`src/rtl/periph_xbar.sv`:
```
`default_nettype none
// ============================================================================
// Module   : periph_xbar
// Purpose  : Registered MMIO crossbar from the CPU data port to NUM_SLOTS
//            peripheral slots, with a wait-state watchdog and error register bank.
// Revision : 1.0 - initial release
// ============================================================================
module periph_xbar #(
    parameter int         NUM_SLOTS = 4,
    parameter int         TIMEOUT   = 255,
    parameter logic [3:0] ERR_SLOT  = 4'hE
) (
    input  logic                      clk,
    input  logic                      rst,
    input  logic [15:0]               addr,
    input  logic                      sel,
    input  logic                      we,
    input  logic                      re,
    input  logic [15:0]               wdata,
    output logic [15:0]               rdata,
    output logic                      rdy,
    output logic                      err,
    output logic [NUM_SLOTS-1:0]      s_sel,
    output logic                      s_we,
    output logic                      s_re,
    output logic [7:0]                s_addr,
    output logic [15:0]               s_wdata,
    input  logic [16*NUM_SLOTS-1:0]   s_rdata,
    input  logic [NUM_SLOTS-1:0]      s_rdy,
    output logic                      err_irq
);

    localparam int            TW      = $clog2(TIMEOUT + 1);
    localparam logic [TW-1:0] T_LAST  = TW'(TIMEOUT - 1);
    localparam logic [4:0]    N_SLOTS = 5'(NUM_SLOTS);

    typedef enum logic [1:0] {
        ST_IDLE   = 2'd0,
        ST_ACTIVE = 2'd1,
        ST_RESP   = 2'd2
    } state_t;

    state_t                 state_q;
    logic [TW-1:0]          timer_q;
    logic [15:0]            addr_q;
    logic                   we_q;
    logic [NUM_SLOTS-1:0]   s_sel_q;
    logic                   s_we_q;
    logic                   s_re_q;
    logic [7:0]             s_addr_q;
    logic [15:0]            s_wdata_q;
    logic [15:0]            rdata_q;
    logic                   rdy_q;
    logic                   err_q;
    logic [7:0]             errstat_q;
    logic [7:0]             errstat_d;
    logic [15:0]            erraddr_q;
    logic [15:0]            erraddr_d;
    logic                   err_irq_q;

    logic                   w_req;
    logic [3:0]             w_field;
    logic                   w_is_slot;
    logic                   w_is_int;
    logic [NUM_SLOTS-1:0]   w_dec_oh;
    logic                   w_slot_hit;
    logic [15:0]            w_slot_data;
    logic                   w_timeout;
    logic                   w_dec_err;
    logic                   w_clr;
    logic [15:0]            w_int_rd;
    logic [15:0]            w_err_addr;

    assign w_req     = sel & (we | re);
    assign w_field   = addr[11:8];
    assign w_is_slot = ({1'b0, w_field} < N_SLOTS);
    assign w_is_int  = (w_field == ERR_SLOT);

    always_comb begin
        w_dec_oh = '0;
        for (int k = 0; k < NUM_SLOTS; k++) begin
            w_dec_oh[k] = (w_field == 4'(k));
        end
    end

    // s_sel_q is one-hot, so an AND-OR mux picks the active slot's data.
    always_comb begin
        w_slot_data = '0;
        for (int k = 0; k < NUM_SLOTS; k++) begin
            if (s_sel_q[k]) begin
                w_slot_data = w_slot_data | s_rdata[16*k +: 16];
            end
        end
    end

    assign w_slot_hit = |(s_rdy & s_sel_q);
    assign w_timeout  = (state_q == ST_ACTIVE) && !w_slot_hit && (timer_q == T_LAST);
    assign w_dec_err  = (state_q == ST_IDLE) && w_req && !w_is_slot && !w_is_int;
    assign w_clr      = (state_q == ST_IDLE) && w_req && !w_is_slot && w_is_int
                        && we && (addr[3:1] == 3'd0);
    assign w_err_addr = w_timeout ? addr_q : addr;

    always_comb begin
        case (addr[3:1])
            3'd0:    w_int_rd = {8'h00, errstat_q};
            3'd1:    w_int_rd = erraddr_q;
            default: w_int_rd = 16'h0000;
        endcase
    end

    // Only the first error is recorded; later ones just flag overflow.
    always_comb begin
        errstat_d = errstat_q;
        erraddr_d = erraddr_q;
        if (w_clr) begin
            errstat_d = 8'h00;
            erraddr_d = 16'h0000;
        end else if (w_dec_err || w_timeout) begin
            if (errstat_q[1:0] != 2'b00) begin
                errstat_d[2] = 1'b1;
            end else begin
                errstat_d = {w_err_addr[11:8], 1'b0, 1'b0, w_timeout, w_dec_err};
                erraddr_d = w_err_addr;
            end
        end
    end

    always_ff @(posedge clk or posedge rst) begin
        if (rst) begin
            state_q   <= ST_IDLE;
            timer_q   <= '0;
            addr_q    <= '0;
            we_q      <= 1'b0;
            s_sel_q   <= '0;
            s_we_q    <= 1'b0;
            s_re_q    <= 1'b0;
            s_addr_q  <= '0;
            s_wdata_q <= '0;
            rdata_q   <= '0;
            rdy_q     <= 1'b0;
            err_q     <= 1'b0;
            errstat_q <= '0;
            erraddr_q <= '0;
            err_irq_q <= 1'b0;
        end else begin
            rdy_q     <= 1'b0;
            errstat_q <= errstat_d;
            erraddr_q <= erraddr_d;
            err_irq_q <= |errstat_d[1:0];
            case (state_q)
                ST_IDLE: begin
                    if (w_req) begin
                        addr_q    <= addr;
                        we_q      <= we;
                        s_addr_q  <= addr[7:0];
                        s_wdata_q <= wdata;
                        if (w_is_slot) begin
                            state_q <= ST_ACTIVE;
                            s_sel_q <= w_dec_oh;
                            s_we_q  <= we;
                            s_re_q  <= re;
                            timer_q <= '0;
                        end else if (w_is_int) begin
                            state_q <= ST_RESP;
                            rdy_q   <= 1'b1;
                            err_q   <= 1'b0;
                            rdata_q <= we ? 16'h0000 : w_int_rd;
                        end else begin
                            state_q <= ST_RESP;
                            rdy_q   <= 1'b1;
                            err_q   <= 1'b1;
                            rdata_q <= 16'h0000;
                        end
                    end
                end
                ST_ACTIVE: begin
                    if (w_slot_hit || (timer_q == T_LAST)) begin
                        state_q <= ST_RESP;
                        rdy_q   <= 1'b1;
                        err_q   <= !w_slot_hit;
                        rdata_q <= (w_slot_hit && !we_q) ? w_slot_data : 16'h0000;
                        s_sel_q <= '0;
                        s_we_q  <= 1'b0;
                        s_re_q  <= 1'b0;
                    end else if (timer_q != '1) begin
                        timer_q <= timer_q + TW'(1);
                    end
                end
                ST_RESP: begin
                    state_q <= ST_IDLE;
                    err_q   <= 1'b0;
                    rdata_q <= 16'h0000;
                end
                default: begin
                    state_q <= ST_IDLE;
                end
            endcase
        end
    end

    assign rdata   = rdata_q;
    assign rdy     = rdy_q;
    assign err     = err_q;
    assign s_sel   = s_sel_q;
    assign s_we    = s_we_q;
    assign s_re    = s_re_q;
    assign s_addr  = s_addr_q;
    assign s_wdata = s_wdata_q;
    assign err_irq = err_irq_q;

endmodule
`default_nettype wire

```
`config.mk`:
```
export PLATFORM = ihp-sg13g2
export DESIGN_NAME = periph_xbar
export DESIGN_NICKNAME = d
export VERILOG_FILES = /design/src/rtl/periph_xbar.sv
export SDC_FILE = /design/constraint.sdc
export NUM_CORES = 1
export LEC_CHECK = 0
export ABC_AREA = 1
export ABC_CLOCK_PERIOD_IN_PS = 2029
export BUFFER_PORTS_ARGS = -buffer_cell sg13g2_buf_2
export CELL_PAD_IN_SITES_DETAIL_PLACEMENT = 2
export CELL_PAD_IN_SITES_GLOBAL_PLACEMENT = 2
export CORE_MARGIN = 20
export CORE_UTILIZATION = 28
export CTS_CLUSTER_SIZE = 8
export DETAILED_ROUTE_END_ITERATION = 16
export MAX_ROUTING_LAYER = Metal4
export PLACE_DENSITY_LB_ADDON = 0.05
export SYNTH_ARGS = -nofsm -noshare
export SYNTH_HDL_FRONTEND = slang
export SYNTH_SLANG_ARGS = --single-unit
```
`constraint.sdc`:
```
create_clock -name clk -period 2.03 [get_ports clk]
set_input_delay 0 -clock clk [delete_from_list [all_inputs] [get_ports clk]]
set_output_delay 0 -clock clk [all_outputs]
set_load 0.02 [all_outputs]
```
**After elaboration in Yosys (flattened, before gate mapping)**

Cells that the tools add are included.

- Bits in registers: 100
- Output and inout port bits: 49

- Add/sub/neg operators: 1
- Magnitude comparators: 1
- Eq/ne operators: 16
- Mux-type cells: 50
- Bitwise gates (word level): 6
- Reduce and logical (&&, ||, !) cells: 30

Operators by type and width:

| cell | number |
|---|---|
| $mux W16 | 14 |
| $mux W8 | 6 |
| $or A16 B16 Y16 | 3 |
| $pmux W16 S3 | 1 |
| $pmux W16 S2 | 1 |
| $pmux W8 S2 | 1 |
| $mux W1 | 13 |
| $mux W4 | 3 |
| $ne A2 B2 Y1 const B | 5 |
| $logic_and A1 B1 Y1 | 9 |
| $add A8 B1 Y8 const B | 1 |
| $eq A4 B2 Y1 const B | 2 |
| $eq A8 B8 Y1 const B | 1 |
| $mux W2 | 4 |
| $ne A8 B8 Y1 const B | 1 |
| $pmux W4 S2 | 1 |
| $reduce_and A4 Y1 | 2 |
| $pmux W1 S2 | 3 |
| $reduce_and A2 Y1 | 3 |
| $reduce_bool A2 Y1 | 3 |
| $mux W5 | 1 |
| $reduce_and A5 Y1 | 1 |
| $and A4 B4 Y4 | 1 |
| $eq A4 B1 Y1 const B | 1 |
| other kinds (18) | 23 |

**Longest topological paths before layout**

Gate-level depths: netlist (run 1).

- Depth in word-level cells: 10
- Mapped depth: 11
- Depth with buffers taken out: 11

**Worst setup path before layout (run 1)**

No wires, ideal clock.

- Kind: register to register
- Start point: reg s_sel_q[3], in the netlist s_sel[3]
- End point: reg err_q, in the netlist err
- Library setup time: 0.117 ns
- Arrival time: 1.015 ns
- Data required time: 1.913 ns
- Path slack: 0.898 ns
- Stages on the path, launching flop included: 10
- Path buffers: 3
- Clock period less this slack: 1.132 ns
- Path through: dfrbpq_1 -> buf_8 -> nand2_1 -> nand2_2 -> nor3_2 -> nand2_2 -> nand3_1 -> buf_8 -> buf_8 -> a21o_1

- Cells in the longest elaborated chain, start to end: 5
- Elaborated cells between the ends (all ways): 8
- Those cells by class: 1 x eq/ne; 2 x mux; 1 x bitwise; 4 x reduce/logical

Ends and longest elaborated chain:

| element | RTL line | text |
|---|---|---|
| start: declaration | 47 | `logic [NUM_SLOTS-1:0] s_sel_q;` |
| start signal: assignment | 159 | `s_sel_q <= w_dec_oh;` |
| $and A4 B4 Y4 (*) | 96 | `assign w_slot_hit = \|(s_rdy & s_sel_q);` |
| $reduce_or A4 Y1 (*) | 96 |  |
| $logic_not A1 Y1 or $logic_or A1 B1 Y1 (tied branches) | 180, 177 |  |
| $mux W1 or $ne A2 B1 Y1 (tied branches) | n/a |  |
| $pmux W1 S3 or $reduce_and A4 Y1 (tied branches) | n/a |  |
| end signal: assignment | 180 | `err_q <= !w_slot_hit;` |
| end: declaration | 54 | `logic err_q;` |

Mark *: on every way between the ends. The rest lies on a longest branch, timed or not. The select of a mux whose other input is x is not followed.
A chain may end at the register's enable or synchronous reset.

**Final worst setup path (run 1)**

- Start point: in addr[9]
- End point: reg errstat_q[6]

- Cells in the longest elaborated chain, start to end: 8
- Elaborated cells between the ends (all ways): 14
- Those cells by class: 1 x order compare; 2 x eq/ne; 1 x mux; 10 x reduce/logical

Ends and longest elaborated chain:

| element | RTL line | text |
|---|---|---|
| start: declaration | 15 | `input logic [15:0] addr,` |
| $lt A4 B3 Y1 | 76 | `assign w_is_slot = ({1'b0, w_field} < N_SLOTS);` |
| $logic_not A1 Y1 | 98, 99 |  |
| $logic_and A1 B1 Y1 | 98, 99 |  |
| $logic_and A1 B1 Y1 | 99 | `assign w_clr = (state_q == ST_IDLE) && w_req && !w_is_slot && w_is_int` |
| $logic_and A1 B1 Y1 (2 in series) | 100 | `&& we && (addr[3:1] == 3'd0);` |
| $ne A2 B2 Y1 (no source line) or $reduce_bool A2 Y1 (tied branches) | n/a |  |
| $reduce_and A2 Y1 (no source line) | n/a |  |
| end signal: assignment | 147 | `errstat_q <= errstat_d;` |
| end: declaration | 55 | `logic [7:0] errstat_q;` |

Several ways; a longest one is shown, not always the timed one.

==> metrics, run 1 <==
Setup Crit Path Kind input port to flip-flop; pin count of the biggest net entering global routing 17; Final Hold Violating Endpoints 0; Tcrit/Tclk final 78.9%; Pwr per Cell Area 517 nW/µm²; max-fanout violation count 1; R2R cell count 12; share of cells above drive strength 1 24.0%; Final Slew Violations 0; fmax 624 MHz; setup TNS 0 ps; CTS tree done; reg-to-reg slack, setup 440 ps; failing checks fanout limit; residual DRC count 0; # IOs 154; startpoint types input port; fillers 2146; H-Tree Level Count 4; Place WS 418 ps; diode count 0; row cnt 46; Final ANT Viol Nets 0; CTS max path bufs 2; drt pass-1 iters 4; Avg WL per Cell 31.0 µm; Max VDD drop 15.0 mV; WL final 26.2 mm; Iteration-0 DRC Markers 171; global-route wire length before repair 39.1 mm; WP data required 2200 ps; Hold Crit Class input port to asynchronous set/reset pin; Clock Skew 3.28 ps; nets 945; initial antenna violation count 0; Die ar. 48100 µm²; Die Y 219 µm; max-cap violations 0; sequential-to-total area share from yosys stat 49.5%; Yosys cell types 25; Final setup violation count 0; status complete, but fails checks; fin util 37.5%; GRT Total Usage 10.2%; Num CTS Buffers 17; post-cts resize count 0; Die X 219 µm; Setup Buffers After CTS 0; Tap Cells 0; GR Overflow Total 0; Non-Filler Instances 843; Mapped Nets 720; RSZ-0062 raised after global routing false; vias in the first global route 5350; Gate Count Post-Synth 615; Synth Cell Area 9000 µm²; Synth Area per Inst 14.6 µm²; DP HPWL 21.8 mm; Worst Setup End Kind flip-flop; Vias per Instance 5.52; leakage 1270 nW; dpl cells 787; final worst slack 427 ps; starting density of the core 28.9%; CORE AREA 31100 µm²; Worst-Margin Slew 488 ps; number of port buffers 153; area delta synth->final 29.7%; arrival time worst endpoint 1780 ps; Tmin final 1600 ps; DR vias 4654; global placer's final weighted congestion 0.691; Worst-Skew Late Latency 300 ps; clock tree sinks 91; #FFs+latches synth 91; CTS clk-pin slew, worst paths 30 ps; max_slew headroom 80.6%; Yosys warnings 1; Clock Tree Root buf_8; worst-path fanout max 8
flip-flops by register name, indices dropped and copies added (netlist names), 2 cells and up:
signal and cells:
erraddr_q 16, timer_q 8, rdata 16, s_sel 4, state_q 2, addr_q 16, errstat_q 7, s_wdata 16
cells in the final DEF (no fill, tap or decap), drive strengths merged:
| cell type | count |
|---|---|
| a21o | 3 |
| a21oi | 12 |
| and2 | 11 |
| buf | 224 |
| dfrbpq | 91 |
| dlygate4sd3 | 34 |
| inv | 75 |
| mux2 | 20 |
| nand2 | 191 |
| nand2b | 3 |
| nand3 | 51 |
| nand4 | 2 |
| nor2 | 20 |
| nor2b | 4 |
| nor3 | 4 |
| o21ai | 97 |
| or2 | 1 |
critical path, cell delays in order:
cell and delay (ps):
dlygate4sd3_1 360, buf_2 90, inv_2 60, nor2_2 80, nand2_1 110, nor2_2 200
nand4_1 470, buf_1 250, nand3_1 80, nand2_1 60
cells in the mapped netlist (all sizes together):
cell / count / area (µm²)
a21oi: 12 / 125
dfrbpq: 91 / 4460
or2: 1 / 9.07
nor2: 20 / 167
nand4: 2 / 21.8
o21ai: 97 / 880
nand3: 51 / 463
a21o: 3 / 38.1
mux2: 20 / 363
nor2b: 4 / 39.9
buf: 35 / 446
and2: 11 / 99.8
nor3: 4 / 50.8
inv: 70 / 394
nand2b: 3 / 27.2
nand2: 191 / 1420
layout make-up:
class | instances | area, µm² | share of cell area (%)
inverter | 70 | 394 | 3.37
multi-input combinational | 419 | 3700 | 31.7
clock inverter | 5 | 27.2 | 0.233
clock buffer | 17 | 749 | 6.42
sequential | 91 | 4460 | 38.2
timing repair buffer | 241 | 2340 | 20.1
repair_timing:
item | CTS | global route
hold buffers | 34 | 0
endpoints found under the setup margin | 0 | 0
hold endpoints to repair | 46 | 0
cells by family after synthesis:
logic type      Yosys count  synth area share [%]
flops                    91                  49.5
compound gates          112                  11.6
mux                      20                  4.03
simple gates            287                  25.5
buf+inv                 105                  9.34
per-stage QoR:
step,hold WS [ps],power (W),instance area (µm²)
after global routing,79.0,0.00631,11700
after detailed placement,197,0.00428,10300
final,59.8,0.00603,11700
after CTS,52.5,0.00610,11700
after floorplan,109,0.00383,9000
after global placement,193,0.00425,10300
routing by layer:
layer   GRT usage [%]  routed length [µm]  share of wire (%)
Metal2           18.5               14500                 55
Metal3           11.4               11400                 44
Metal4          0.165                 211               0.81
Metal5              -                   0                  0
final timing paths:
check,end,start
max in group asynchronous,errstat_q[6]$_DFFE_PP0P_,rst
hold reg to reg,rdata[10]$_DFFE_PP0P_,rdata[10]$_DFFE_PP0P_
setup / recovery,errstat_q[6]$_DFFE_PP0P_,addr[9]
min in group clk,s_re$_DFFE_PP0P_,sel
hold / removal,erraddr_q[4]$_DFFE_PP0P_,rst
setup reg to reg,erraddr_q[3]$_DFFE_PP0P_,state_q[1]$_DFFE_PP0P_
report_power, final:
part           internal (W)  switching (W)
sequential          0.00292       0.000155
combinational      0.000484       0.000717
clock               0.00119       0.000567
Power figures use the tool's default switching activity.
==> run 2, diff against run 1 <==
--- a/config.mk
+++ b/config.mk
@@ -5,8 +5,8 @@
 export SDC_FILE = /design/constraint.sdc
 export NUM_CORES = 1
 export LEC_CHECK = 0
-export ABC_AREA = 1
-export ABC_CLOCK_PERIOD_IN_PS = 2029
+export ABC_AREA = 0
+export ABC_CLOCK_PERIOD_IN_PS = 1300
 export BUFFER_PORTS_ARGS = -buffer_cell sg13g2_buf_2
 export CELL_PAD_IN_SITES_DETAIL_PLACEMENT = 2
 export CELL_PAD_IN_SITES_GLOBAL_PLACEMENT = 2
==> constraint.sdc (replaced) <==
create_clock -name clk -period 1.3 [get_ports clk]
set_input_delay 0 -clock clk [delete_from_list [all_inputs] [get_ports clk]]
set_output_delay 0 -clock clk [all_outputs]
set_load 0.02 [all_outputs]
==> run 2 against run 1 <==
The flow finishes with violations (fanout limit, setup timing). Sequential cell count is the same. Synthesized cell count shrank 24%. Cell count shrank 9.8%. Synthesized area shrank 5.0%. Highest routed layer unchanged. Non-clock buffer count grew 66. Sequential share of layout area shrank 1.6 points. Global-route usage grew 0.28 points. First-iteration DRC count grew 2.9%.
==> metrics, run 2 <==
status complete, but fails checks; failing checks fanout limit, setup timing; initial antenna violation count 0 (unchanged); max-cap violations 0 (unchanged); Final Hold Violating Endpoints 0 (unchanged); Setup Crit Path Kind flip-flop to flip-flop; Area contributors post-synth dfrbpq_1 52%, mux2_1 16%, nand3_1 5.1%; Max VDD drop 17.0 mV (+14%); Worst Setup End Kind flip-flop; Die Y 215 µm (-2.1%); top cells by count, synth 91 x dfrbpq_1, 76 x mux2_1, 48 x nand3_1; Tcrit/Tclk final 104%; Tap Cells 0 (unchanged); most frequent cells in the layout 177 x buf_2, 89 x buf_1, 86 x dfrbpq_1; diode count 0 (unchanged); row cnt 45 (-2.2%); global-route wire length before repair 38.3 mm (-2.1%); Synth top area share 52.2% (+2.6 points); Vias per Instance 5.89 (+6.7%); pin count of the biggest net entering global routing 17 (unchanged); setup TNS -1090 ps (-1090 ps); residual DRC count 0 (unchanged); max_slew headroom 87.6% (+7.0 points); Pwr per Cell Area 886 nW/µm² (+72%); DP HPWL 21.0 mm (-3.5%); WL final 25.8 mm (-1.5%); leakage 1150 nW (-9.0%); fmax 737 MHz; Final setup violation count 30 (+30); Die ar. 46100 µm² (-4.1%); Gate Count Post-Synth 465 (-24%); Num CTS Buffers 17 (unchanged); nets 853 (-9.7%); Yosys warnings 1 (unchanged); Synth Cell Area 8540 µm² (-5.0%); global placer's final weighted congestion 0.688 (-0.54%); GR Overflow Total 0 (unchanged); final worst slack -56.4 ps (-484 ps); Worst-Skew Late Latency 300 ps (about the same); CTS clk-pin slew, worst paths 30 ps (about the same); WP data required 1480 ps (-720 ps); cell taking the most area after synthesis dfrbpq_1; CTS tree done; Final ANT Viol Nets 0 (unchanged); Avg WL per Cell 33.9 µm (+9.3%); vias in the first global route 5026 (-6.1%); H-Tree Level Count 4 (unchanged); Synth Area per Inst 18.4 µm² (+26%); sequential-to-total area share from yosys stat 52.2% (+2.6 points); Worst-Margin Slew 312 ps (-176 ps); arrival time worst endpoint 1540 ps (-240 ps); starting density of the core 28.8% (-0.074 points); Clock Skew 8.73 ps (+5.45 ps); Final Slew Violations 0 (unchanged); CORE AREA 29600 µm² (-4.8%); Tmin final 1360 ps; commonest non-fill, non-tap cell in the layout buf_2; CTS max path bufs 2 (unchanged); clock tree sinks 91 (unchanged); Hold Crit Class input port to flip-flop; Iteration-0 DRC Markers 176 (+2.9%); drt pass-1 iters 4 (unchanged); DR vias 4475 (-3.8%); Place WS -90.8 ps (-508 ps); Yosys cell types 29 (+16%); startpoint types flip-flop; # IOs 154 (unchanged); dominant synthesized flop cell dfrbpq_1; GRT Total Usage 10.4% (+0.28 points); share of cells above drive strength 1 30.1% (+6.2 points); #FFs+latches synth 91 (unchanged); worst-path fanout max 8 (unchanged); most common cell in the netlist dfrbpq_1; RSZ-0062 raised after global routing true; Die X 215 µm (-2.1%); Clock Tree Root buf_8; WHS 28.6 ps (-31.2 ps); max-fanout violation count 1 (unchanged); number of port buffers 153 (unchanged); area delta synth->final 42.7%; Mapped Nets 570 (-21%)
-- run 2: metrics by stage --
stage / instance area (µm²) / power, W / utilization (%) / std cells
finish: 12200 / 0.0108 / 41.1 / 760
detailed placement: 10600 / 0.00782 / 35.6 / 682
floorplan: 8660 / 0.00672 / - / 465
global route: 12200 / 0.0113 / 41.1 / 760
CTS: 12000 / 0.0108 / 40.6 / 753
global placement: 10600 / 0.00777 / 35.6 / 682
-- run 2: where the power goes --
group | switching, W | internal, W
registers | 0.000290 | 0.00481
clock network | 0.000918 | 0.00193
logic | 0.00145 | 0.00141
-- run 2: what timing repair did --
item / CTS / global route
pin swaps: 10 / 10
setup buffers: 7 / 9
gates cloned: 0 / 0
endpoints found under the hold margin: 40 / 0
endpoints found under the setup margin: 45 / 51
gates resized for setup: 5 / 19
hold buffers: 33 / 0
-- run 2: cells by family (layout without fill, tap and decap cells) --
family,count (synthesis),count (layout),synth area share [%]
AOI/OAI and AO/OA,85,85,10.1
DFF,91,91,52.2
buffers and inverters,67,362,5.88
muxes,76,76,16.1
and+or+nand+nor,146,146,15.7
-- run 2: worst paths after layout --
kind	from	to	slack (ps)	depth (start not counted)
worst max register to register	timer_q[4]$_DFFE_PP0P_	erraddr_q[3]$_DFFE_PP0P_	-60	7
worst max-delay path	timer_q[4]$_DFFE_PP0P_	erraddr_q[3]$_DFFE_PP0P_	-60	7
worst min-delay path	we	s_we$_DFFE_PP0P_	30	4
max in group asynchronous	rst	s_we$_DFFE_PP0P_	430	5
min in group asynchronous	rst	s_wdata[1]$_DFFE_PP0P_	370	3
worst min register to register	s_we$_DFFE_PP0P_	s_we$_DFFE_PP0P_	300	2
-- run 2: final cells by class --
cell class | count | area, µm²
Clock buffer | 26 | 815
Multi-Input combinational cell | 307 | 3650
Fill cell | 1997 | 17400
Clock inverter | 5 | 27.2
Timing Repair Buffer | 307 | 3100
Inverter | 24 | 132
Sequential cell | 91 | 4470
-- run 2: per-layer routing --
layer	vias to the layer above	global-route usage, %	wire length, µm
Metal4	0	0.0870	385
Metal5	-	-	0
Metal1	2317	-	-
Metal3	34	11.7	11300
Metal2	2124	19.2	14100
-- run 2: worst max-delay path, stage by stage (launching register included) --
cell      delay, ps
dfrbpq_1        180
nand4_1         120
buf_2           120
nor4_2          170
a22oi_1         130
o21ai_1         210
buf_8           140
mux2_1          160
==> run 3, diff against run 2 <==
--- a/config.mk
+++ b/config.mk
@@ -14,6 +14,7 @@
 export CORE_UTILIZATION = 28
 export CTS_CLUSTER_SIZE = 8
 export DETAILED_ROUTE_END_ITERATION = 16
+export GPL_TIMING_DRIVEN = 0
 export MAX_ROUTING_LAYER = Metal4
 export PLACE_DENSITY_LB_ADDON = 0.05
 export SYNTH_ARGS = -nofsm -noshare
==> run 3 against run 2 <==
The run still ends with fanout limit, setup timing unresolved. Non-clock buffer count rose by 26. Power rose by 7.1%. Sequential cell count did not move. Clock-buffer cell count did not move. Via count rose by 2.5%. Highest routed layer unchanged. Critical path type unchanged. Fmax fell by 4.4%. Register-to-register slack got worse by 60 ps. Combinational power rose by 26%. Worst setup slack got worse by 62 ps. Final area rose by 6.7%. First-iteration DRC count fell by 18%. Utilization rose by 2.8 points.
==> metrics, run 3 (same netlist as run 2, synthesis figures left out) <==
status complete, but fails checks; failing checks fanout limit, setup timing; area delta synth->final 52.3%; Placed Area 10300 µm² (-2.0%); arrival time worst endpoint 1610 ps (+70 ps); H-Tree Level Count 4 (unchanged); CORE AREA 29600 µm² (unchanged); drt pass-1 iters 4 (unchanged); Vias per Instance 5.84 (-0.84%); Pwr per Cell Area 889 nW/µm² (+0.31%); vias in the first global route 5292 (+5.3%); Pwr Total 0.0116 W (+7.1%); final worst slack -119 ps (-62.3 ps); CTS max path bufs 2 (unchanged); Clock Tree Root buf_8; max_slew headroom 80.7% (-6.9 points); diode count 0 (unchanged); Final Hold Violating Endpoints 0 (unchanged); CTS clk-pin slew, worst paths 30 ps (about the same); Iteration-0 DRC Markers 144 (-18%); Num CTS Buffers 17 (unchanged); worst-path fanout max 3 (-5); number of port buffers 151 (-1.3%); initial antenna violation count 0 (unchanged); CTS tree done; leakage 1130 nW (-1.7%); Final Slew Violations 0 (unchanged); DR vias 4589 (+2.5%); Worst Setup End Kind flip-flop; Final ANT Viol Nets 0 (unchanged); Die ar. 46100 µm² (unchanged); most frequent cells in the layout 169 x buf_2, 93 x buf_1, 82 x dfrbpq_1; Hold Crit Class input port to flip-flop; Die Y 215 µm (unchanged); Max VDD drop 14.3 mV (-16%); GRT Total Usage 11.5% (+1.0 points); max-fanout violation count 1 (unchanged); nets 879 (+3.0%); Tcrit/Tclk final 109% (+4.8 points); global-route wire length before repair 41.6 mm (+8.5%); Worst-Skew Late Latency 310 ps (about the same); # IOs 154 (unchanged); clock tree sinks 91 (unchanged); fillers 1896 (-5.1%); Tap Cells 0 (unchanged); commonest non-fill, non-tap cell in the layout buf_2; WL final 28.3 mm (+9.9%); residual DRC count 0 (unchanged); Clock Skew 16.0 ps (+7.23 ps); share of cells above drive strength 1 33.6% (+3.5 points); row cnt 45 (unchanged); startpoint types flip-flop; Setup Crit Path Kind flip-flop to flip-flop; Die X 215 µm (unchanged); max-cap violations 0 (unchanged); Worst-Margin Slew 485 ps (+173 ps); post-route cell area 13000 µm² (+6.7%); global placer's final weighted congestion 0.687 (about the same); pin count of the biggest net entering global routing 17 (unchanged); starting density of the core 28.8% (unchanged); GR Overflow Total 0 (unchanged); WP data required 1490 ps (about the same); Avg WL per Cell 36.0 µm (+6.2%); RSZ-0062 raised after global routing true; WHS 26.6 ps (-1.91 ps); Final setup violation count 37 (+23%); DP HPWL 21.3 mm (+1.4%); Tmin final 1420 ps (+62.3 ps); fmax 705 MHz (-4.4%)
run 3: worst max-delay path, cell delays in order, from the launching register on:
cell	delay, ps
dfrbpq_2	190
buf_8	70
nand2b_1	100
buf_2	100
nor4_2	190
a22oi_1	130
o21ai_1	180
buf_8	130
buf_8	70
mux2_1	150
run 3: final cells by class:
cell class / count / area (µm²) / area share (%)
Timing Repair Buffer: 300 / 3430 / 26.4
Buffer: 33 / 415 / 3.19
Inverter: 24 / 132 / 1.02
Multi-Input combinational cell: 307 / 3720 / 28.6
Clock inverter: 5 / 27.2 / 0.209
Clock buffer: 26 / 815 / 6.26
Sequential cell: 91 / 4470 / 34.4
run 3: report_power, final:
part / switching, W / internal, W
sequential: 0.000301 / 0.00481
clock: 0.000923 / 0.00193
combinational: 0.00165 / 0.00194
run 3: final timing paths:
kind                                         from  slack, ps                   endpoint  depth (start not counted)
setup / recovery           timer_q[0]$_DFFE_PP0P_       -120   erraddr_q[3]$_DFFE_PP0P_                          9
hold / removal                                 we         30  erraddr_q[14]$_DFFE_PP0P_                          4
setup reg to reg           timer_q[0]$_DFFE_PP0P_       -120   erraddr_q[3]$_DFFE_PP0P_                          9
hold reg to reg            timer_q[7]$_DFFE_PP0P_        300     timer_q[7]$_DFFE_PP0P_                          2
max in group asynchronous                     rst        640  erraddr_q[14]$_DFFE_PP0P_                          5
min in group asynchronous                     rst        150  erraddr_q[15]$_DFFE_PP0P_                          3
run 3: metal layers:
layer	track usage [%]	wire, µm	vias to the layer above
Metal5	-	0	-
Metal4	0	213	0
Metal3	12.9	12300	28
Metal2	21.0	15800	2189
Metal1	-	-	2372
run 3: through the flow:
step / setup TNS, ps / util (%) / instances / setup slack [ps]
3_3_place_gp: -25800 / 33.8 / 616 / -385
4_1_cts: -3330 / 42.9 / 765 / -119
2_1_floorplan: -357 / - / 465 / -40.5
3_5_place_dp: -35150 / 34.9 / 659 / -741
6_report: -2080 / 43.9 / 786 / -119
5_1_grt: -5150 / 43.9 / 786 / -182
run 3: what timing repair did:
action                                  4_1_cts  5_1_grt
gates resized for setup                      98       30
hold buffers                                 35        1
setup buffers                                49       25
endpoints found under the setup margin       86       68
hold endpoints to repair                     46        1
pin swaps                                    36       30
